This design was run with a modified .lib file in place of the original IHP SG13G2 PDK's. Gate delays, capacitances and power were changed (see the excerpt below), so these are not the results of the original IHP SG13G2. The PDK's .lef, .gds and wire RC files are unchanged.

`config.mk`:
```
export PLATFORM = ihp-sg13g2
export DESIGN_NAME = mem_port_arbiter
export DESIGN_NICKNAME = d
export VERILOG_FILES = /design/src/rtl/mem_arb_pkg.sv /design/src/rtl/mem_port_arbiter_watchdog.sv /design/src/rtl/mem_port_arbiter.sv
export SDC_FILE = /design/constraint.sdc
export NUM_CORES = 1
export LEC_CHECK = 0
export ABC_AREA = 1
export BUFFER_PORTS_ARGS = -buffer_cell sg13g2_buf_2
export CAP_MARGIN = 20
export CORE_MARGIN = 22
export CORE_UTILIZATION = 50
export CTS_BUF_LIST = sg13g2_buf_8
export CTS_CLUSTER_SIZE = 6
export DETAILED_ROUTE_END_ITERATION = 10
export GPL_TIMING_DRIVEN = 0
export LIB_FILES = /design/modified/sg13g2_stdcell_typ_1p20V_25C.lib
export PLACE_DENSITY = 0.81
export SETUP_SLACK_MARGIN = 0.3
export SYNTH_ARGS = -nofsm -noshare
export SYNTH_HDL_FRONTEND = slang
export SYNTH_SLANG_ARGS = --single-unit
```
`constraint.sdc`:
```
create_clock -name clk -period 2.9 [get_ports clk]
set_input_delay 0.145 -clock clk [delete_from_list [all_inputs] [get_ports clk]]
set_output_delay 0.145 -clock clk [all_outputs]
set_load 0.03 [all_outputs]
```
`src/rtl/mem_arb_pkg.sv`:
```
// Shared encodings for the instruction/data memory port arbiter.
package mem_arb_pkg;

    // Transaction sequencer states
    typedef enum logic [1:0] {
        IDLE     = 2'd0,
        REQ      = 2'd1,
        WAIT_RSP = 2'd2,
        ERR      = 2'd3
    } arb_state_e;

    // Which side owns the transaction currently on the memory port
    localparam logic OWN_IF = 1'b0;
    localparam logic OWN_D  = 1'b1;

    // Fetches always read whole words; replicate this bit across the byte lanes
    localparam logic FETCH_BE_BIT = 1'b1;

endpackage

```
`src/rtl/mem_port_arbiter_watchdog.sv`:
```
// Per-transaction cycle counter: cleared when a transaction starts, counts
// while it is outstanding, flags expiry on the cycle the limit is reached.
module arb_watchdog #(
    parameter int TIMEOUT = 255
) (
    input  logic clk,
    input  logic rst,
    input  logic clr,
    input  logic en,
    output logic expire
);

    localparam int CW = $clog2(TIMEOUT + 1);

    logic [CW-1:0] cnt_r;

    // Saturating cycle counter; clear takes priority over counting
    always_ff @(posedge clk or posedge rst) begin
        if (rst) begin
            cnt_r <= '0;
        end else if (clr) begin
            cnt_r <= '0;
        end else if (en && (cnt_r != CW'(TIMEOUT))) begin
            cnt_r <= cnt_r + CW'(1);
        end else begin
            cnt_r <= cnt_r;
        end
    end

    // Expire while the increment on this edge would reach the limit
    assign expire = en && (cnt_r >= CW'(TIMEOUT - 1));

endmodule

```
`src/rtl/mem_port_arbiter.sv`:
```
// Shares one memory port between instruction fetch and load/store.
// Data side has priority; a bounded burst counter lets a pending fetch in.
module mem_port_arbiter
    import mem_arb_pkg::*;
#(
    parameter int AW          = 32,
    parameter int DW          = 32,
    parameter int MAX_D_BURST = 4,
    parameter int TIMEOUT     = 255
) (
    input  logic            clk,
    input  logic            rst,
    input  logic            if_req,
    input  logic [AW-1:0]   if_addr,
    output logic [DW-1:0]   if_rdata,
    output logic            if_valid,
    input  logic            d_req,
    input  logic            d_we,
    input  logic [AW-1:0]   d_addr,
    input  logic [DW-1:0]   d_wdata,
    input  logic [DW/8-1:0] d_be,
    output logic [DW-1:0]   d_rdata,
    output logic            d_valid,
    output logic            mem_req,
    output logic            mem_we,
    output logic [AW-1:0]   mem_addr,
    output logic [DW-1:0]   mem_wdata,
    output logic [DW/8-1:0] mem_be,
    input  logic            mem_gnt,
    input  logic            mem_rvalid,
    input  logic [DW-1:0]   mem_rdata,
    output logic            core_stall,
    output logic            bus_err
);

    localparam int BW  = DW / 8;
    localparam int BCW = $clog2(MAX_D_BURST + 1);

    arb_state_e     state_r;
    logic           owner_r;
    logic [BCW-1:0] burst_cnt_r;

    logic if_avail_s;
    logic d_avail_s;
    logic burst_full_s;
    logic grant_d_s;
    logic grant_if_s;
    logic complete_s;
    logic wd_en_s;
    logic wd_clr_s;
    logic wd_expire_s;

    // A source completing this cycle still holds its request; ignore it so
    // the finished request is not issued a second time.
    assign if_avail_s   = if_req & ~if_valid;
    assign d_avail_s    = d_req & ~d_valid;
    assign burst_full_s = (burst_cnt_r == BCW'(MAX_D_BURST));

    assign grant_d_s  = (state_r == IDLE) & d_avail_s & ~(burst_full_s & if_avail_s);
    assign grant_if_s = (state_r == IDLE) & if_avail_s & ~grant_d_s;

    // A response only counts once the request has been accepted
    assign complete_s = ((state_r == REQ) & mem_gnt & mem_rvalid)
                      | ((state_r == WAIT_RSP) & mem_rvalid);

    assign wd_clr_s = grant_d_s | grant_if_s;
    assign wd_en_s  = (state_r == REQ) | (state_r == WAIT_RSP);

    assign core_stall = (if_req & ~if_valid) | (d_req & ~d_valid) | bus_err;

    arb_watchdog #(
        .TIMEOUT (TIMEOUT)
    ) u_watchdog (
        .clk    (clk),
        .rst    (rst),
        .clr    (wd_clr_s),
        .en     (wd_en_s),
        .expire (wd_expire_s)
    );

    // Arbitration, transaction sequencing, response capture and error lock-up
    always_ff @(posedge clk or posedge rst) begin
        if (rst) begin
            state_r     <= IDLE;
            owner_r     <= OWN_IF;
            burst_cnt_r <= '0;
            mem_req     <= 1'b0;
            mem_we      <= 1'b0;
            mem_addr    <= '0;
            mem_wdata   <= '0;
            mem_be      <= '0;
            if_rdata    <= '0;
            d_rdata     <= '0;
            if_valid    <= 1'b0;
            d_valid     <= 1'b0;
            bus_err     <= 1'b0;
        end else begin
            if_valid <= 1'b0;
            d_valid  <= 1'b0;
            case (state_r)
                IDLE: begin
                    if (grant_d_s) begin
                        owner_r     <= OWN_D;
                        mem_req     <= 1'b1;
                        mem_we      <= d_we;
                        mem_addr    <= d_addr;
                        mem_wdata   <= d_wdata;
                        mem_be      <= d_be;
                        burst_cnt_r <= if_avail_s ? (burst_cnt_r + BCW'(1)) : '0;
                        state_r     <= REQ;
                    end else if (grant_if_s) begin
                        owner_r     <= OWN_IF;
                        mem_req     <= 1'b1;
                        mem_we      <= 1'b0;
                        mem_addr    <= if_addr;
                        mem_wdata   <= '0;
                        mem_be      <= {BW{FETCH_BE_BIT}};
                        burst_cnt_r <= '0;
                        state_r     <= REQ;
                    end else begin
                        mem_req <= 1'b0;
                    end
                end
                REQ, WAIT_RSP: begin
                    if (complete_s) begin
                        mem_req <= 1'b0;
                        state_r <= IDLE;
                        if (owner_r == OWN_IF) begin
                            if_valid <= 1'b1;
                            if_rdata <= mem_rdata;
                        end else begin
                            d_valid <= 1'b1;
                            if (!mem_we) begin
                                d_rdata <= mem_rdata;
                            end else begin
                                d_rdata <= d_rdata;
                            end
                        end
                    end else if (wd_expire_s) begin
                        mem_req <= 1'b0;
                        bus_err <= 1'b1;
                        state_r <= ERR;
                    end else if ((state_r == REQ) && mem_gnt) begin
                        mem_req <= 1'b0;
                        state_r <= WAIT_RSP;
                    end else begin
                        mem_req <= (state_r == REQ);
                    end
                end
                ERR: begin
                    mem_req <= 1'b0;
                    bus_err <= 1'b1;
                end
                default: begin
                    mem_req <= 1'b0;
                    bus_err <= 1'b1;
                    state_r <= ERR;
                end
            endcase
        end
    end

endmodule
```
`ihp-sg13g2_excerpts/config.mk`:
```
# Some lines of ihp-sg13g2/config.mk
# The design's config.mk overrides what is set with ?=.
export DONT_USE_CELLS += \
sg13g2_lgcp_1 \
sg13g2_sighold \
sg13g2_slgcp_1 \
sg13g2_dfrbp_2
export IO_PLACER_V ?= Metal2
export IO_PLACER_H ?= Metal3
export CORE_MARGIN ?= 17.5
export PLACE_DENSITY ?= 0.65
export MIN_ROUTING_LAYER    ?= Metal2
export MAX_ROUTING_LAYER    ?= Metal5
```
`ihp-sg13g2_excerpts/tech.lef`:
```
# Some lines of ihp-sg13g2/lef/sg13g2_tech.lef
LAYER Metal1
  TYPE ROUTING ;
  DIRECTION HORIZONTAL ;
  PITCH 0.42 ;
  WIDTH 0.16 ;
END Metal1
LAYER Metal2
  TYPE ROUTING ;
  DIRECTION VERTICAL ;
  PITCH 0.48 ;
  WIDTH 0.20 ;
END Metal2
LAYER Metal3
  TYPE ROUTING ;
  DIRECTION HORIZONTAL ;
  PITCH 0.42 ;
  WIDTH 0.20 ;
END Metal3
LAYER Metal4
  TYPE ROUTING ;
  DIRECTION VERTICAL ;
  PITCH 0.48 ;
  WIDTH 0.20 ;
END Metal4
LAYER Metal5
  TYPE ROUTING ;
  DIRECTION HORIZONTAL ;
  PITCH 0.42 ;
  WIDTH 0.20 ;
END Metal5
# Some lines of ihp-sg13g2/lef/sg13g2_stdcell.lef
SITE CoreSite
  CLASS CORE ;
  SIZE 0.48 BY 3.78 ;
END CoreSite
```
`ihp-sg13g2_excerpts/setRC.tcl`:
```
# Some lines of ihp-sg13g2/setRC.tcl
# Resistance in kohm and capacitance in pF, per um of wire. Final timing uses extracted values instead.
set_layer_rc -layer Metal2 -resistance 2.53519E-03 -capacitance 1.69121E-04
set_layer_rc -layer Metal3 -resistance 1.54329E-03 -capacitance 1.82832E-04
set_layer_rc -layer Metal4 -resistance 6.31424E-04 -capacitance 1.66454E-04
set_layer_rc -layer Metal5 -resistance 6.84051E-04 -capacitance 8.57431E-05
set_wire_rc -signal -resistance 2.07259E-03 -capacitance 1.73072E-04
set_wire_rc -clock -resistance 2.48603E-03 -capacitance 1.44812E-04
```
`ihp-sg13g2_excerpts/modified/cells.lib`:
```
/* Modified .lib (not the original IHP SG13G2 values) */
/* Excerpt of the modified library that the flow read. Cells: for some kinds of gate, the type with
   the most instances after synthesis of run 1. Some cells of the worst setup path after synthesis
   of run 1 are included. Some of that path's arcs have their delay table, with only the index
   points near the path's slews and loads. Further tables are examples, with their first few index
   points only. Other cells, attributes and tables are omitted. */
/* /design/modified/sg13g2_stdcell_typ_1p20V_25C.lib (modified) */
library (sg13g2_stdcell_typ_1p20V_25C) {
  delay_model : table_lookup;
  capacitive_load_unit (1,pf);
  leakage_power_unit : "1pW";
  time_unit : "1ns";
  voltage_unit : "1V";
  input_threshold_pct_fall : 50;
  input_threshold_pct_rise : 50;
  nom_voltage : 1.2;
  output_threshold_pct_fall : 50;
  output_threshold_pct_rise : 50;
  slew_lower_threshold_pct_fall : 20;
  slew_lower_threshold_pct_rise : 20;
  slew_upper_threshold_pct_fall : 80;
  slew_upper_threshold_pct_rise : 80;
  power_lut_template (POWER_7x7ds1) {
    variable_1 : input_transition_time;
    variable_2 : total_output_net_capacitance;
  }
  lu_table_template (TIMING_DELAY_7x7ds1) {
    variable_1 : input_net_transition;
    variable_2 : total_output_net_capacitance;
  }
  power_lut_template (passive_POWER_7x1ds1) {
    variable_1 : input_transition_time;
  }
  cell (sg13g2_a21o_1) {
    area : 12.7008;
    cell_leakage_power : 223.197;
    pin (X) {
      direction : "output";
      function : "((A1*A2)+B1)";
      timing () {
        related_pin : "A1";
        timing_sense : positive_unate;
        timing_type : combinational;
        cell_rise (TIMING_DELAY_7x7ds1) {
          index_1 ("0.0186, 0.0966");
          index_2 ("0.001, 0.0234, 0.039");
          values ( \
            "0.0751149, 0.140858, 0.18179", \
            "0.108478, 0.174337, 0.215249" \
          );
        }
      }
    }
    pin (A1) {
      direction : "input";
      capacitance : 0.00317957;
      rise_capacitance : 0.00317068;
      fall_capacitance : 0.00318847;
    }
    pin (A2) {
      direction : "input";
      capacitance : 0.00328459;
      rise_capacitance : 0.00333613;
      fall_capacitance : 0.00323304;
    }
    pin (B1) {
      direction : "input";
      capacitance : 0.00307901;
      rise_capacitance : 0.00315427;
      fall_capacitance : 0.00300375;
    }
  }
  cell (sg13g2_buf_2) {
    area : 9.072;
    cell_leakage_power : 421.184;
    pin (X) {
      direction : "output";
      function : "A";
    }
    pin (A) {
      direction : "input";
      capacitance : 0.00264545;
      rise_capacitance : 0.00268963;
      fall_capacitance : 0.00260128;
    }
  }
  cell (sg13g2_buf_8) {
    area : 23.5872;
    pin (X) {
      direction : "output";
      function : "A";
      timing () {
        related_pin : "A";
        timing_sense : positive_unate;
        timing_type : combinational;
        cell_rise (TIMING_DELAY_7x7ds1) {
          index_1 ("0.0186, 0.0966");
          index_2 ("0.001, 0.1872");
          values ( \
            "0.0474898, 0.109404", \
            "0.0796267, 0.142541" \
          );
        }
      }
    }
    pin (A) {
      direction : "input";
      capacitance : 0.00865144;
      rise_capacitance : 0.00879594;
      fall_capacitance : 0.00850695;
    }
  }
  cell (sg13g2_dfrbpq_1) {
    area : 48.9888;
    cell_leakage_power : 811.72;
    pin (Q) {
      direction : "output";
      function : "IQ";
      timing () {
        related_pin : "CLK";
        timing_sense : non_unate;
        timing_type : rising_edge;
        cell_rise (TIMING_DELAY_7x7ds1) {
          index_1 ("0.0186, 0.0966, 0.174");
          index_2 ("0.001, 0.0234, 0.039");
          values ( \
            "0.0953503, 0.135149, 0.161572", \
            "0.118269, 0.158418, 0.184912", \
            "0.133927, 0.174003, 0.200489" \
          );
        }
      }
    }
    pin (CLK) {
      direction : "input";
      capacitance : 0.00337901;
      rise_capacitance : 0.00362261;
      fall_capacitance : 0.00309481;
      internal_power () {
        rise_power (passive_POWER_7x1ds1) {
          index_1 ("0.0186, 0.0966, 0.174");
          values ( \
            "0.00983165, 0.00948784, 0.00951134" \
          );
        }
      }
    }
    pin (D) {
      direction : "input";
      capacitance : 0.00173194;
      rise_capacitance : 0.00171963;
      fall_capacitance : 0.00174426;
    }
    pin (RESET_B) {
      direction : "input";
      capacitance : 0.00620573;
      rise_capacitance : 0.00621784;
      fall_capacitance : 0.00619562;
    }
    ff (IQ,IQN) {
      clear : "RESET_B'";
      clocked_on : "CLK";
      next_state : "D";
    }
  }
  cell (sg13g2_inv_1) {
    area : 5.4432;
    cell_leakage_power : 134.827;
    pin (Y) {
      direction : "output";
      function : "!(A)";
    }
    pin (A) {
      direction : "input";
      capacitance : 0.0042725;
      rise_capacitance : 0.00434961;
      fall_capacitance : 0.00419541;
    }
  }
  cell (sg13g2_inv_4) {
    area : 10.8864;
    pin (Y) {
      direction : "output";
      function : "!(A)";
      timing () {
        related_pin : "A";
        timing_sense : negative_unate;
        timing_type : combinational;
        cell_fall (TIMING_DELAY_7x7ds1) {
          index_1 ("0.0966, 0.174, 0.3294");
          index_2 ("0.001, 0.0936");
          values ( \
            "0.0236654, 0.087081", \
            "0.0295511, 0.112204", \
            "0.0368926, 0.149817" \
          );
        }
      }
    }
    pin (A) {
      direction : "input";
      capacitance : 0.0167194;
      rise_capacitance : 0.0170192;
      fall_capacitance : 0.0164195;
    }
  }
  cell (sg13g2_mux2_1) {
    area : 18.144;
    cell_leakage_power : 330.094;
    pin (X) {
      direction : "output";
      function : "(!S*A0)+(S*A1)";
      timing () {
        related_pin : "A0";
        timing_sense : positive_unate;
        timing_type : combinational;
        cell_rise (TIMING_DELAY_7x7ds1) {
          index_1 ("0.0186, 0.0966");
          index_2 ("0.001, 0.0234");
          values ( \
            "0.06221, 0.117818", \
            "0.0901744, 0.146045" \
          );
        }
      }
      internal_power () {
        related_pin : "S";
        rise_power (POWER_7x7ds1) {
          index_1 ("0.0186, 0.0966");
          index_2 ("0.001, 0.0234");
          values ( \
            "0.00626297, 0.00652559", \
            "0.00619995, 0.00644924" \
          );
        }
      }
    }
    pin (A0) {
      direction : "input";
      capacitance : 0.00333666;
      rise_capacitance : 0.00338761;
      fall_capacitance : 0.0032857;
    }
    pin (A1) {
      direction : "input";
      capacitance : 0.00346153;
      rise_capacitance : 0.00351228;
      fall_capacitance : 0.00341078;
    }
    pin (S) {
      direction : "input";
      capacitance : 0.00606037;
      rise_capacitance : 0.00611591;
      fall_capacitance : 0.00600484;
    }
  }
  cell (sg13g2_nand2_1) {
    area : 7.2576;
    cell_leakage_power : 203.114;
    pin (Y) {
      direction : "output";
      function : "!(A*B)";
      timing () {
        related_pin : "A";
        timing_sense : negative_unate;
        timing_type : combinational;
        cell_rise (TIMING_DELAY_7x7ds1) {
          index_1 ("0.0186, 0.0966, 0.174");
          index_2 ("0.001, 0.0234");
          values ( \
            "0.0159026, 0.0608022", \
            "0.0305939, 0.0906591", \
            "0.0379255, 0.114316" \
          );
        }
      }
      internal_power () {
        related_pin : "B";
        rise_power (POWER_7x7ds1) {
          index_1 ("0.0186, 0.0966");
          index_2 ("0.001, 0.0234, 0.039");
          values ( \
            "0.00107416, 0.00115541, 0.00114182", \
            "0.000990158, 0.00108045, 0.00108331" \
          );
        }
      }
    }
    pin (A) {
      direction : "input";
      capacitance : 0.00288593;
      rise_capacitance : 0.00292764;
      fall_capacitance : 0.00284422;
    }
    pin (B) {
      direction : "input";
      capacitance : 0.00297812;
      rise_capacitance : 0.00309603;
      fall_capacitance : 0.0028602;
    }
  }
  cell (sg13g2_nand2_2) {
    area : 10.8864;
    pin (Y) {
      direction : "output";
      function : "!(A*B)";
      timing () {
        related_pin : "A";
        timing_sense : negative_unate;
        timing_type : combinational;
        cell_rise (TIMING_DELAY_7x7ds1) {
          index_1 ("0.0186, 0.0966");
          index_2 ("0.001, 0.0468");
          values ( \
            "0.0143114, 0.0606852", \
            "0.0272803, 0.0905464" \
          );
        }
      }
    }
    pin (A) {
      direction : "input";
      capacitance : 0.00559162;
      rise_capacitance : 0.00568422;
      fall_capacitance : 0.00549903;
    }
    pin (B) {
      direction : "input";
      capacitance : 0.00571313;
      rise_capacitance : 0.00595231;
      fall_capacitance : 0.00547395;
    }
  }
  cell (sg13g2_nand3_1) {
    area : 9.072;
    pin (Y) {
      direction : "output";
      function : "!(A*B*C)";
      timing () {
        related_pin : "B";
        timing_sense : negative_unate;
        timing_type : combinational;
        cell_fall (TIMING_DELAY_7x7ds1) {
          index_1 ("0.0186, 0.0966, 0.174");
          index_2 ("0.001, 0.0234, 0.039");
          values ( \
            "0.0373204, 0.13205, 0.197151", \
            "0.0555106, 0.156145, 0.221574", \
            "0.0675058, 0.178228, 0.244799" \
          );
        }
      }
    }
    pin (A) {
      direction : "input";
      capacitance : 0.00287977;
      rise_capacitance : 0.00291574;
      fall_capacitance : 0.0028438;
    }
    pin (B) {
      direction : "input";
      capacitance : 0.00300949;
      rise_capacitance : 0.00311491;
      fall_capacitance : 0.00290407;
    }
    pin (C) {
      direction : "input";
      capacitance : 0.00297917;
      rise_capacitance : 0.00310025;
      fall_capacitance : 0.00285809;
    }
  }
  cell (sg13g2_nor2_1) {
    area : 7.2576;
    cell_leakage_power : 154.238;
    pin (Y) {
      direction : "output";
      function : "!(A+B)";
    }
    pin (A) {
      direction : "input";
      capacitance : 0.00337515;
      rise_capacitance : 0.00334352;
      fall_capacitance : 0.00340679;
    }
    pin (B) {
      direction : "input";
      capacitance : 0.00324016;
      rise_capacitance : 0.00332197;
      fall_capacitance : 0.00315833;
    }
  }
  cell (sg13g2_nor3_2) {
    area : 16.3296;
    pin (Y) {
      direction : "output";
      function : "!(A+B+C)";
      timing () {
        related_pin : "C";
        timing_sense : negative_unate;
        timing_type : combinational;
        cell_rise (TIMING_DELAY_7x7ds1) {
          index_1 ("0.0186, 0.0966");
          index_2 ("0.0468, 0.078");
          values ( \
            "0.202821, 0.312607", \
            "0.226271, 0.336631" \
          );
        }
      }
    }
    pin (A) {
      direction : "input";
      capacitance : 0.00639326;
      rise_capacitance : 0.00632024;
      fall_capacitance : 0.00646627;
    }
    pin (B) {
      direction : "input";
      capacitance : 0.0063845;
      rise_capacitance : 0.00638267;
      fall_capacitance : 0.00638632;
    }
    pin (C) {
      direction : "input";
      capacitance : 0.00618475;
      rise_capacitance : 0.0063749;
      fall_capacitance : 0.0059946;
    }
  }
  cell (sg13g2_o21ai_1) {
    area : 9.072;
    cell_leakage_power : 196.292;
    pin (Y) {
      direction : "output";
      function : "!((A1+A2)*B1)";
      timing () {
        related_pin : "A1";
        timing_sense : negative_unate;
        timing_type : combinational;
        cell_rise (TIMING_DELAY_7x7ds1) {
          index_1 ("0.0186, 0.0966, 0.174");
          index_2 ("0.001, 0.0234, 0.039");
          values ( \
            "0.0782046, 0.261644, 0.387251", \
            "0.111558, 0.299557, 0.425496", \
            "0.133244, 0.332005, 0.458405" \
          );
        }
      }
    }
    pin (A1) {
      direction : "input";
      capacitance : 0.00414701;
      rise_capacitance : 0.00426094;
      fall_capacitance : 0.00403307;
    }
    pin (A2) {
      direction : "input";
      capacitance : 0.00410894;
      rise_capacitance : 0.00433887;
      fall_capacitance : 0.003879;
    }
    pin (B1) {
      direction : "input";
      capacitance : 0.00394784;
      rise_capacitance : 0.00405853;
      fall_capacitance : 0.00383716;
    }
  }
  cell (sg13g2_xnor2_1) {
    area : 14.5152;
    cell_leakage_power : 434.33;
    pin (Y) {
      direction : "output";
      function : "!(A^B)";
      timing () {
        related_pin : "A";
        timing_sense : non_unate;
        timing_type : combinational;
        cell_rise (TIMING_DELAY_7x7ds1) {
          index_1 ("0.0186, 0.0966");
          index_2 ("0.001, 0.0234, 0.039");
          values ( \
            "0.0342695, 0.117441, 0.174099", \
            "0.0516208, 0.137707, 0.194594" \
          );
        }
      }
    }
    pin (A) {
      direction : "input";
      capacitance : 0.00652128;
      rise_capacitance : 0.00655978;
      fall_capacitance : 0.00648278;
    }
    pin (B) {
      direction : "input";
      capacitance : 0.00590244;
      rise_capacitance : 0.00592715;
      fall_capacitance : 0.00587773;
    }
  }
}
```
The following results are with the modified .lib, not the original.
# --- The excerpt's cells in the synthesized netlist of run 1 ---
synth_cell_usage:
  columns: ["lib_cell", "count", "area_um2"]
  rows:
  - ["dfrbpq_1", 151, 7397.3]
  - ["nand2_1", 143, 1037.8]
  - ["nand2_2", 91, 990.7]
  - ["inv_1", 52, 283.0]
  - ["nand3_1", 49, 444.5]
  - ["o21ai_1", 34, 308.4]
  - ["mux2_1", 32, 580.6]
  - ["buf_2", 14, 127.0]
  - ["nor2_1", 8, 58.1]
  - ["buf_8", 7, 165.1]
  - ["xnor2_1", 6, 87.1]
  - ["a21o_1", 2, 25.4]
  - ["inv_4", 2, 21.8]
  - ["nor3_2", 1, 16.3]
  - ["types not in the excerpt (11)", 110, 1032.4]
  - ["all cells", 702, 12575.6]

# --- Slew, load and delay along the worst setup path after synthesis of run 1 ---
# Ideal clock, no wire load.
synth_launch:
  path_kind: "flip-flop to flip-flop"
  launch_clock_arrival_ns: 0.0000
synth_arcs:
  columns: ["lib_cell", "arc", "edge_in_out", "input_transition_ns", "load_pF", "arc_delay_ns", "out_arrival_ns"]
  rows:
  - ["dfrbpq_1", "CLK to Q", "rise to rise", 0.0000, 0.0088, 0.1037, 0.1037]
  - ["buf_8", "A to X", "rise to rise", 0.0287, 0.0278, 0.0606, 0.1643]
  - ["nand3_1", "B to Y", "rise to fall", 0.0236, 0.0057, 0.0585, 0.2228]
  - ["nand2_1", "A to Y", "fall to rise", 0.0501, 0.0057, 0.0325, 0.2553]
  - ["nand2_2", "A to Y", "rise to fall", 0.0274, 0.0181, 0.0480, 0.3032]
  - ["nor3_2", "C to Y", "fall to rise", 0.0461, 0.0493, 0.2198, 0.5230]
  - ["inv_4", "A to Y", "rise to fall", 0.2693, 0.0312, 0.0671, 0.5901]
  - ["buf_8", "A to X", "fall to fall", 0.0506, 0.0550, 0.0828, 0.6729]
  - ["nand2_2", "A to Y", "fall to rise", 0.0313, 0.0057, 0.0214, 0.6944]
  - ["nand2_2", "A to Y", "rise to fall", 0.0244, 0.0017, 0.0217, 0.7160]
synth_capture:
  arrival_time_ns: 0.7160
  required_time_ns: 2.8296
  path_slack_ns: 2.1135

The following results are with the modified .lib, not the original.
==> impl_metrics.json, run 1 <==
{
  "status": "finished, violations left",
  "violations": "max-fanout violations",
  "tightestPinTransition_ns": 0.340,
  "drc": 0,
  "cellLeakagePower_nw": 983,
  "ys.flop_type": "dfrbpq_1",
  "metal2_usage_pct": 28.1,
  "root_buffer": "buf_8",
  "cts_tree": "built",
  "hold_violations": 0,
  "yosysSeqAreaShare_pct": 58.8,
  "setup_violations": 0,
  "ys_types": 25,
  "start_kind": "flop",
  "start_util_pct": 51.2,
  "grt_max_degree": 17,
  "track_usage_pct": 10.5,
  "synthCells": 702,
  "cp.arrival_ns": 1.33,
  "overflow": 0,
  "detail-route-antenna-nets": 0,
  "rsz0062_at_grt": "no",
  "fanout_violations": 1,
  "path_clk_slew_ns": 0.02,
  "clock_latency_ns": 0.25,
  "worst_slack_ns": 1.73,
  "dp_hpwl_mm": 26.4,
  "fin_setup_tns_ns": 0,
  "drt_iter0_markers": 273,
  "timing.critical_path.to_type": "flop",
  "die_area_sq_um": 41000,
  "core_area_sq_um": 24500,
  "ir_drop_v": 0.0119,
  "busiest_layer": "Metal2",
  "clock_sinks": 151,
  "grt_antenna_before_repair": 0,
  "fin_crit_sh_pct": 40.3,
  "grt_pass1_vias": 6246,
  "power_density_nw_per_um2": 490,
  "fin_crit_ns": 1.17,
  "gp_congestion": 0.602,
  "ys.warnings.count": 1,
  "drive_above_1_share_pct": 39.9,
  "ios": 277,
  "nets": 1256,
  "yosys.area.top_type_share_pct": 58.8,
  "rows": 41,
  "min_path_cells": 3,
  "fp.dieW_microns": 203,
  "synth_nets": 841,
  "slew_headroom_pct": 86.4,
  "grtUsagemetal3_pct": 15.5,
  "hold_path.class": "primary input to flop",
  "slew_viol_final": 0,
  "synth_common_cells": "dfrbpq_1 (151), nand2_1 (143), nand2_2 (91)",
  "syn2layout_area_growth_pct": 36.6,
  "die_h_microns": 203,
  "synth.largest_area_cell": "dfrbpq_1",
  "synth_area_sq_um": 12600,
  "use_metal4_pct": 0,
  "vias": 6092,
  "wire_per_inst_microns": 29.6,
  "critPathKind": "flop to flop",
  "r2r_cells": 10,
  "drt_pass1_iterations": 4,
  "numCtsBuffers": 49,
  "tap_cells": 0,
  "clockBufferDepth": 3,
  "port_buffers": 276,
  "final.setup_skew_ns": 0.00564,
  "ys_top_cells_by_area": "dfrbpq_1 (59%), nand2_1 (8.3%), nand2_2 (7.9%), nand2b_1 (5.7%), mux2_1 (4.6%)",
  "yosysMostFrequentCell": "dfrbpq_1",
  "crit_path_max_fanout": 8,
  "synth_seq_cells": 151,
  "postSynthAreaPerCell_sq_um": 17.9,
  "cts-htree-levels": 5,
  "cap_violations": 0,
  "max_clock_freq_mhz": 855,
  "place_ws_ns": 1.65,
  "antenna_cells": 0,
  "viasPerCell": 5.42,
  "routed_wl_mm": 33.3,
  "grt_pass1_wl_mm": 48.2,
  "required_ns": 3.06
}
==> per-layer routing <==
layer / up-vias / routed length [microns]
Metal1: 3148 / -
Metal2: 2813 / 18800
Metal3: 129 / 13300
Metal4: 2 / 1110
Metal5: - / 40
==> path summary, 6_finish.rpt <==
| kind | to | slack [ns] | startpoint |
|---|---|---|---|
| worst max-delay path | mem_wdata[5] | 1.73 | state_r[0] |
| worst min-delay path | d_rdata[25] | 0.03 | mem_rdata[25] |
| worst max register to register | mem_wdata[5] | 1.73 | state_r[0] |
| worst min register to register | d_rdata[6] | 0.17 | d_rdata[6] |
| max in group asynchronous | mem_addr[23] | 1.95 | rst |
| min in group asynchronous | mem_addr[9] | 0.23 | rst |
==> critical path, stage by stage, from the launching register on <==
cell and delay [ns]:
dfrbpq_1 0.11, buf_8 0.06, inv_2 0.03, nand2_1 0.05, nor2_1 0.06, nand2_1 0.10
buf_4 0.09, buf_1 0.15, buf_4 0.11, buf_1 0.14, o21ai_1 0.17
==> state kept, by name, indices dropped and copies added, names as in the netlist <==
signal and count:
if_valid 1, state_r 2, u_watchdog.cnt_r 8, bus_err 1
if_rdata 32, burst_cnt_r 3, d_valid 1, owner_r 1
mem_we 1, mem_be 4, mem_addr 32, d_rdata 32
mem_req 1, mem_wdata 32
==> area by class of cell <==
class	instances	area, sq um
flip-flops and latches	151	7400
fillers	1163	7370
multi-input cells	458	4410
clock buffers	49	1160
clock inverters	9	49.0
inverters	56	319
plain buffers	37	452
repair buffers	364	3400
==> timing repair <==
| action | CTS | global route |
|---|---|---|
| resized for setup | 0 | 0 |
| endpoints found under the hold margin | 1 | 27 |
| endpoints found under the setup margin | 0 | 0 |
| hold buffers | 1 | 27 |
| setup buffers | 0 | 0 |
==> layout by cell type (no fill, tap or decap), types with 3 or more instances in the layout <==
cell type	n
buf_2	290
dfrbpq_1	151
nand2_1	143
nand2_2	91
nand2b_1	79
buf_1	70
inv_1	61
buf_8	56
nand3_1	49
o21ai_1	34
mux2_1	32
dlygate4sd3_1	28
nor2_1	8
buf_4	6
xnor2_1	6
nand4_1	3
==> cell families (layout without fill, tap and decap cells) <==
| kind of cell | count (synthesis) | in the layout | share of synthesized area (%) |
|---|---|---|---|
| XOR/XNOR | 8 | 8 | 0.923 |
| AND/OR/NAND/NOR | 380 | 380 | 26.7 |
| flip-flops | 151 | 151 | 58.8 |
| multiplexers | 32 | 32 | 4.62 |
| AO/OA/AOI/OAI | 38 | 38 | 2.80 |
| buffers and inverters | 93 | 515 | 6.13 |
==> stage by stage <==
step                      std cells  power, mW  util [%]  instance area [sq um]  hold WS, ns
after detailed placement       1038       7.00      63.2                  15500        0.170
final                          1124       8.42      70.0                  17200       0.0264
after floorplan                 702       5.89         -                  12600        0.174
after global placement          978       6.83      61.4                  15100        0.168
after CTS                      1097       8.45      68.2                  16700      0.00138
after global routing           1124       8.89      70.0                  17200     0.000946
==> power by group <==
group | switching, mW | internal (mW)
combinational | 2.18 | 0.769
sequential | 0.336 | 3.70
clock | 0.714 | 0.716
Power figures use the tool's default switching activity.
==> inputs of run 2 (changes only) <==
==> constraint.sdc (replaced) <==
create_clock -name clk -period 1.2 [get_ports clk]
set_input_delay 0.06 -clock clk [delete_from_list [all_inputs] [get_ports clk]]
set_output_delay 0.06 -clock clk [all_outputs]
set_load 0.03 [all_outputs]
The following results are with the modified .lib, not the original.
==> run 2 against run 1 <==
The flow still finishes with violations (max-fanout violations). Sequential share of layout area shrank 5.7 points. Flip-flop and latch count is the same. Sequential power grew 150%. Clock skew increased by 0.0030 ns. Fmax up 29%. Core utilization rose by 11 points. Worst hold slack better by 0.020 ns. Critical path depth stayed put. Design area is 15% higher. Wire length rose by 34%. Die area is the same. Critical path type unchanged. Highest routed layer unchanged.
==> impl_metrics.json, run 2 (synthesized netlist as in run 1, its figures left out) <==
{
  "violations": "max-fanout violations",
  "slew_viol_final": 0,
  "drive_above_1_share_pct": 39.7,
  "antenna_cells": 0,
  "slew_headroom_pct": 89.4,
  "multi_input_area_sq_um": 4430,
  "grt_antenna_before_repair": 0,
  "cp.arrival_ns": 1.07,
  "timing.critical_path.to_type": "flop",
  "ir_drop_v": 0.0195,
  "fin_crit_ns": 0.905,
  "clock_sinks": 151,
  "min_path_cells": 5,
  "fin_crit_sh_pct": 75.4,
  "mostFrequentLayoutCells": "buf_2 (290), dfrbpq_1 (150), nand2_1 (140)",
  "reg2reg_slack_ns": 0.30,
  "drt_iter0_markers": 730,
  "rsz0062_at_grt": "yes",
  "wire_per_inst_microns": 35.8,
  "viasPerCell": 6.15,
  "r2r_cells": 10,
  "finish.utilization_pct": 80.8,
  "gp_congestion": 0.604,
  "max_clock_freq_mhz": 1110,
  "nFillCells": 768,
  "power_density_nw_per_um2": 1110,
  "crit_start": "state_r[0]",
  "final.setup_skew_ns": 0.00866,
  "hold_violations": 0,
  "clock_latency_ns": 0.26,
  "tap_cells": 0,
  "worstHoldEndpoint": "d_valid",
  "cellLeakagePower_nw": 979,
  "numCtsBuffers": 49,
  "start_util_pct": 51.2,
  "syn2layout_area_growth_pct": 57.7,
  "hold_path.class": "primary input to flop",
  "port_buffers": 276,
  "design_area_sq_um": 19800,
  "fanout_violations": 1,
  "ios": 277,
  "critPathKind": "flop to flop",
  "overflow": 0,
  "drc": 0,
  "fp.dieW_microns": 203,
  "crit_path_max_fanout": 8,
  "die_h_microns": 203,
  "die_area_sq_um": 41000,
  "p_total_mw": 22.1,
  "root_buffer": "buf_8",
  "status": "finished, violations left",
  "cts-htree-levels": 5,
  "route.metal4.wl_mm": 5.25,
  "placed_area_sq_um": 15500,
  "fin_setup_tns_ns": 0,
  "tightestPinTransition_ns": 0.265,
  "clockBufferDepth": 3,
  "routed_wl_mm": 44.6,
  "ff_latch_area_sq_um": 7400,
  "reg2reg_to": "mem_wdata[22]",
  "path_clk_slew_ns": 0.03,
  "crit-reg2reg-launch": "state_r[0]",
  "nets": 1380,
  "grt_pass1_wl_mm": 60.0,
  "grt_pass1_vias": 7321,
  "core_area_sq_um": 24500,
  "start_kind": "flop",
  "required_ns": 1.36,
  "setup_violations": 0,
  "hold_slack_ns": 0.0462,
  "metal3_length_mm": 15.8,
  "metal2Wirelength_mm": 23.5,
  "detail-route-antenna-nets": 0,
  "grt_max_degree": 17,
  "cap_violations": 0,
  "vias": 7677,
  "dp_hpwl_mm": 26.2,
  "track_usage_pct": 13.3,
  "drt_pass1_iterations": 4,
  "rows": 41,
  "cts_tree": "built",
  "min-delay-start": "mem_gnt",
  "layout_commonest_cell": "buf_2"
}
## run 2: how the worst max path moves through the flow
stage / end / slack [ns] / depth (start not counted)
floorplan: d_rdata[0] / 0.41 / 9
global placement: mem_addr[24] / 0.16 / 2
detailed placement: mem_wdata[13] / 0.03 / 10
CTS: mem_addr[3] / 0.30 / 10
global route: mem_wdata[22] / 0.25 / 10
finish: mem_wdata[22] / 0.30 / 10
## run 2: power breakdown
group	switching [mW]	internal (mW)
clock network	1.87	1.73
registers	0.974	8.95
logic	6.01	2.53
total	8.86	13.2
## run 2: final cells by class
cell class,instances,area share (%)
plain buffers,37,3.18
clock buffers,49,5.83
clock inverters,9,0.247
inverters,56,1.67
multi-input cells,458,22.4
flip-flops and latches,151,37.3
repair buffers,488,29.4
## run 2: per-stage QoR
step | std cells | setup slack, ns
floorplan | 702 | 0.414
global placement | 978 | 0.165
global route | 1248 | 0.246
CTS | 1232 | 0.295
detailed placement | 1037 | 0.0302
finish | 1248 | 0.295
## run 2: repair_timing
| item | in CTS | in global routing |
|---|---|---|
| pin swaps | 3 | 16 |
| setup endpoints to repair | 126 | 118 |
| setup buffers | 2 | 16 |
| endpoints found under the hold margin | 135 | 0 |
| hold buffers | 135 | 0 |
| gates resized for setup | 55 | 63 |
## run 2: critical path: stages (launching register included)
cell,delay (ns)
dfrbpq_1,0.11
buf_8,0.07
inv_4,0.02
nand2_2,0.04
nor2_2,0.05
nand2_2,0.07
buf_8,0.08
buf_16,0.07
buf_4,0.08
buf_16,0.07
o21ai_1,0.15
## run 2: routing by layer
| layer | vias up | share of wire [%] | GRT usage, % |
|---|---|---|---|
| Metal1 | 3405 | - | - |
| Metal5 | - | 0.11 | 0 |
| Metal2 | 3718 | 53 | 35.9 |
| Metal4 | 12 | 12 | 2.55 |
| Metal3 | 542 | 35 | 17.1 |
==> inputs of run 3 (changes only) <==
--- a/config.mk
+++ b/config.mk
@@ -5,7 +5,7 @@
 export SDC_FILE = /design/constraint.sdc
 export NUM_CORES = 1
 export LEC_CHECK = 0
-export ABC_AREA = 1
+export ABC_AREA = 0
 export BUFFER_PORTS_ARGS = -buffer_cell sg13g2_buf_2
 export CAP_MARGIN = 20
 export CORE_MARGIN = 22
@@ -15,7 +15,7 @@
 export DETAILED_ROUTE_END_ITERATION = 10
 export GPL_TIMING_DRIVEN = 0
 export LIB_FILES = /design/modified/sg13g2_stdcell_typ_1p20V_25C.lib
-export PLACE_DENSITY = 0.81
+export PLACE_DENSITY = 0.82
 export SETUP_SLACK_MARGIN = 0.3
 export SYNTH_ARGS = -nofsm -noshare
 export SYNTH_HDL_FRONTEND = slang
==> constraint.sdc (replaced) <==
create_clock -name clk -period 0.9 [get_ports clk]
set_input_delay 0.045 -clock clk [delete_from_list [all_inputs] [get_ports clk]]
set_output_delay 0.045 -clock clk [all_outputs]
set_load 0.03 [all_outputs]
The following results are with the modified .lib, not the original.
==> run 3 against run 2 <==
The run ends with max-fanout violations, negative setup slack unresolved. Power increased by 44%. Fmax decreased by 22%. Largest cell class is now buffers. Flip-flop and latch count unchanged. Wire length increased by 29%. Sequential power increased by 36%. Worst hold slack got worse by 0.010 ns. Critical path type unchanged.
==> impl_metrics.json, run 3 <==
{
  "drt_pass1_iterations": 5,
  "drt_iter0_markers": 1109,
  "synth.largest_area_cell": "dfrbpq_1",
  "syn2layout_area_growth_pct": 78.9,
  "routed_wl_mm": 57.6,
  "rows": 41,
  "clock_latency_ns": 0.27,
  "layout_commonest_cell": "buf_2",
  "grt_antenna_before_repair": 0,
  "cap_violations": 0,
  "setup_violations": 140,
  "fin_setup_tns_ns": -17.66,
  "power_density_nw_per_um2": 1440,
  "nFillCells": 440,
  "start_util_pct": 50.7,
  "drc": 0,
  "crit_start": "state_r[0]",
  "required_ns": 1.08,
  "violations": "max-fanout violations, negative setup slack",
  "grt_pass1_wl_mm": 69.4,
  "hold_path.class": "primary input to flop",
  "crit_top_cell": "buf_2",
  "overflow": 0,
  "synth_seq_cells": 151,
  "ys.warnings.count": 1,
  "crit_path_max_fanout": 2,
  "fin_crit_ns": 1.16,
  "ys_types": 29,
  "cts-htree-levels": 5,
  "fp.dieW_microns": 201,
  "design_area_sq_um": 22000,
  "tightestPinTransition_ns": 0.296,
  "reg2reg_to": "state_r[0]",
  "hold_violations": 0,
  "die_area_sq_um": 40300,
  "yosys.area.top_type_share_pct": 60.2,
  "tap_cells": 0,
  "cellLeakagePower_nw": 913,
  "synth_common_cells": "dfrbpq_1 (151), inv_1 (77), mux2_1 (64)",
  "start_kind": "flop",
  "wire_per_inst_microns": 47.6,
  "track_usage_pct": 16.0,
  "fanout_violations": 1,
  "die_h_microns": 201,
  "vias": 8786,
  "crit_end": "state_r[0]",
  "cp_top_family": "buffers and inverters",
  "port_buffers": 276,
  "ys.flop_type": "dfrbpq_1",
  "worst_slack_ns": -0.260,
  "synthCells": 618,
  "cp.depth": 14,
  "nets": 1340,
  "slew_viol_final": 0,
  "reg2reg_slack_ns": -0.26,
  "numCtsBuffers": 49,
  "placed_area_sq_um": 15600,
  "slowest_delay_ns": 0.13,
  "r2r_cells": 14,
  "synth_area_sq_um": 12300,
  "p_total_mw": 31.7,
  "crit-reg2reg-launch": "state_r[0]",
  "slew_headroom_pct": 88.2,
  "multi_input_area_sq_um": 4360,
  "clock_sinks": 151,
  "ios": 277,
  "detail-route-antenna-nets": 0,
  "critPathKind": "flop to flop",
  "grt_max_degree": 17,
  "drive_above_1_share_pct": 45.3,
  "rsz0062_at_grt": "yes",
  "fin_crit_sh_pct": 129,
  "ir_drop_v": 0.0124,
  "core_area_sq_um": 24300,
  "crit_slowest_cell": "nand3b_1",
  "path_clk_slew_ns": 0.03,
  "crit_chain": "buf_8, buf_16, nand3b_1, buf_2, buf_2, buf_1, buf_1, buf_1, buf_2, buf_2, buf_1, buf_2, o21ai_1, o21ai_1",
  "viasPerCell": 7.26,
  "max_clock_freq_mhz": 862,
  "cp.arrival_ns": 1.34,
  "ys_top_cells_by_area": "dfrbpq_1 (60%), mux2_1 (9.5%), a21o_1 (3.7%), inv_1 (3.4%), a22oi_1 (3.2%)",
  "path_buf_inv": 11,
  "clockBufferDepth": 3,
  "timing.critical_path.to_type": "flop",
  "grt_pass1_vias": 8031,
  "cts_tree": "built",
  "dp_hpwl_mm": 25.8,
  "gp_congestion": 0.611,
  "yosysMostFrequentCell": "dfrbpq_1",
  "antenna_cells": 0,
  "postSynthAreaPerCell_sq_um": 19.9,
  "yosysSeqAreaShare_pct": 60.2,
  "status": "finished, violations left",
  "mostFrequentLayoutCells": "buf_2 (308), dfrbpq_1 (143), dlygate4sd3_1 (103)",
  "ff_latch_area_sq_um": 7410,
  "synth_nets": 757,
  "root_buffer": "buf_8",
  "final.setup_skew_ns": 0.0165
}
-- run 3: cell count changes after synthesis, sizes merged, moves of 8 or more --
cell    delta
o21ai      +8
nand2    -228
nor3      +36
and2      +37
a22oi     +36
inv       +21
a21oi     +41
nand2b    -73
nand3     -47
mux2      +32
buf       +10
a21o      +34
-- run 3: worst min path at each step --
stage              endpoint  cells after the start        from
2_1_floorplan     mem_be[0]                      2     d_be[0]
3_3_place_gp      mem_be[3]                      3     d_be[3]
3_5_place_dp      mem_be[2]                      3     d_be[2]
4_1_cts             bus_err                      4     mem_gnt
5_1_grt        mem_addr[13]                      5  d_addr[13]
6_report       mem_addr[13]                      5  d_addr[13]
-- run 3: kinds of logic (layout without fill, tap and decap cells) --
kind of cell | after synthesis | after routing | share of synthesized area [%]
buffers and inverters | 124 | 717 | 7.72
AND/OR/NAND/NOR | 117 | 117 | 8.85
AO/OA/AOI/OAI | 158 | 158 | 13.3
XOR/XNOR | 4 | 4 | 0.473
multiplexers | 64 | 64 | 9.45
flip-flops | 151 | 151 | 60.2
-- run 3: where the power goes --
group	switching [mW]	internal, mW
sequential	1.72	11.8
clock	2.84	2.33
combinational	8.36	4.67
-- run 3: through the flow --
step	setup slack, ns	hold slack, ns	std cells	utilization, %
finish	-0.260	0.0357	1211	90.7
global route	-0.293	0.0382	1211	90.7
CTS	-0.0451	0.000312	1193	88.2
detailed placement	-0.487	0.183	960	64.1
global placement	-0.163	0.179	894	62.2
floorplan	-0.0194	0.119	618	-
-- run 3: timing repair --
item	in CTS	in global routing
gates cloned	0	0
pin swaps	90	32
setup buffers	69	18
endpoints found under the setup margin	175	199
resized for setup	268	65
hold buffers	103	0
hold endpoints to repair	136	0
-- run 3: worst min-delay path: cells and delay by family --
kind            cells  cell delay, ns
compound gates      2            0.11
simple gates        1            0.04
buf+inv             2            0.07
-- run 3: cell type report --
type | count | share of cell area, %
Timing Repair Buffer | 532 | 32.8
Clock inverter | 12 | 0.297
Buffer | 47 | 6.18
Multi-Input combinational cell | 343 | 19.8
Sequential cell | 151 | 33.7
Inverter | 77 | 1.96
Clock buffer | 49 | 5.26
-- run 3: routing by layer --
metal | track usage [%] | part of all wire, % | wire length (microns) | up-vias
Metal5 | 0 | 0.064 | 37 | -
Metal3 | 21.6 | 37 | 21400 | 1047
Metal4 | 3.19 | 17 | 9940 | 18
Metal2 | 41.9 | 45 | 26200 | 4321
Metal1 | - | - | - | 3400
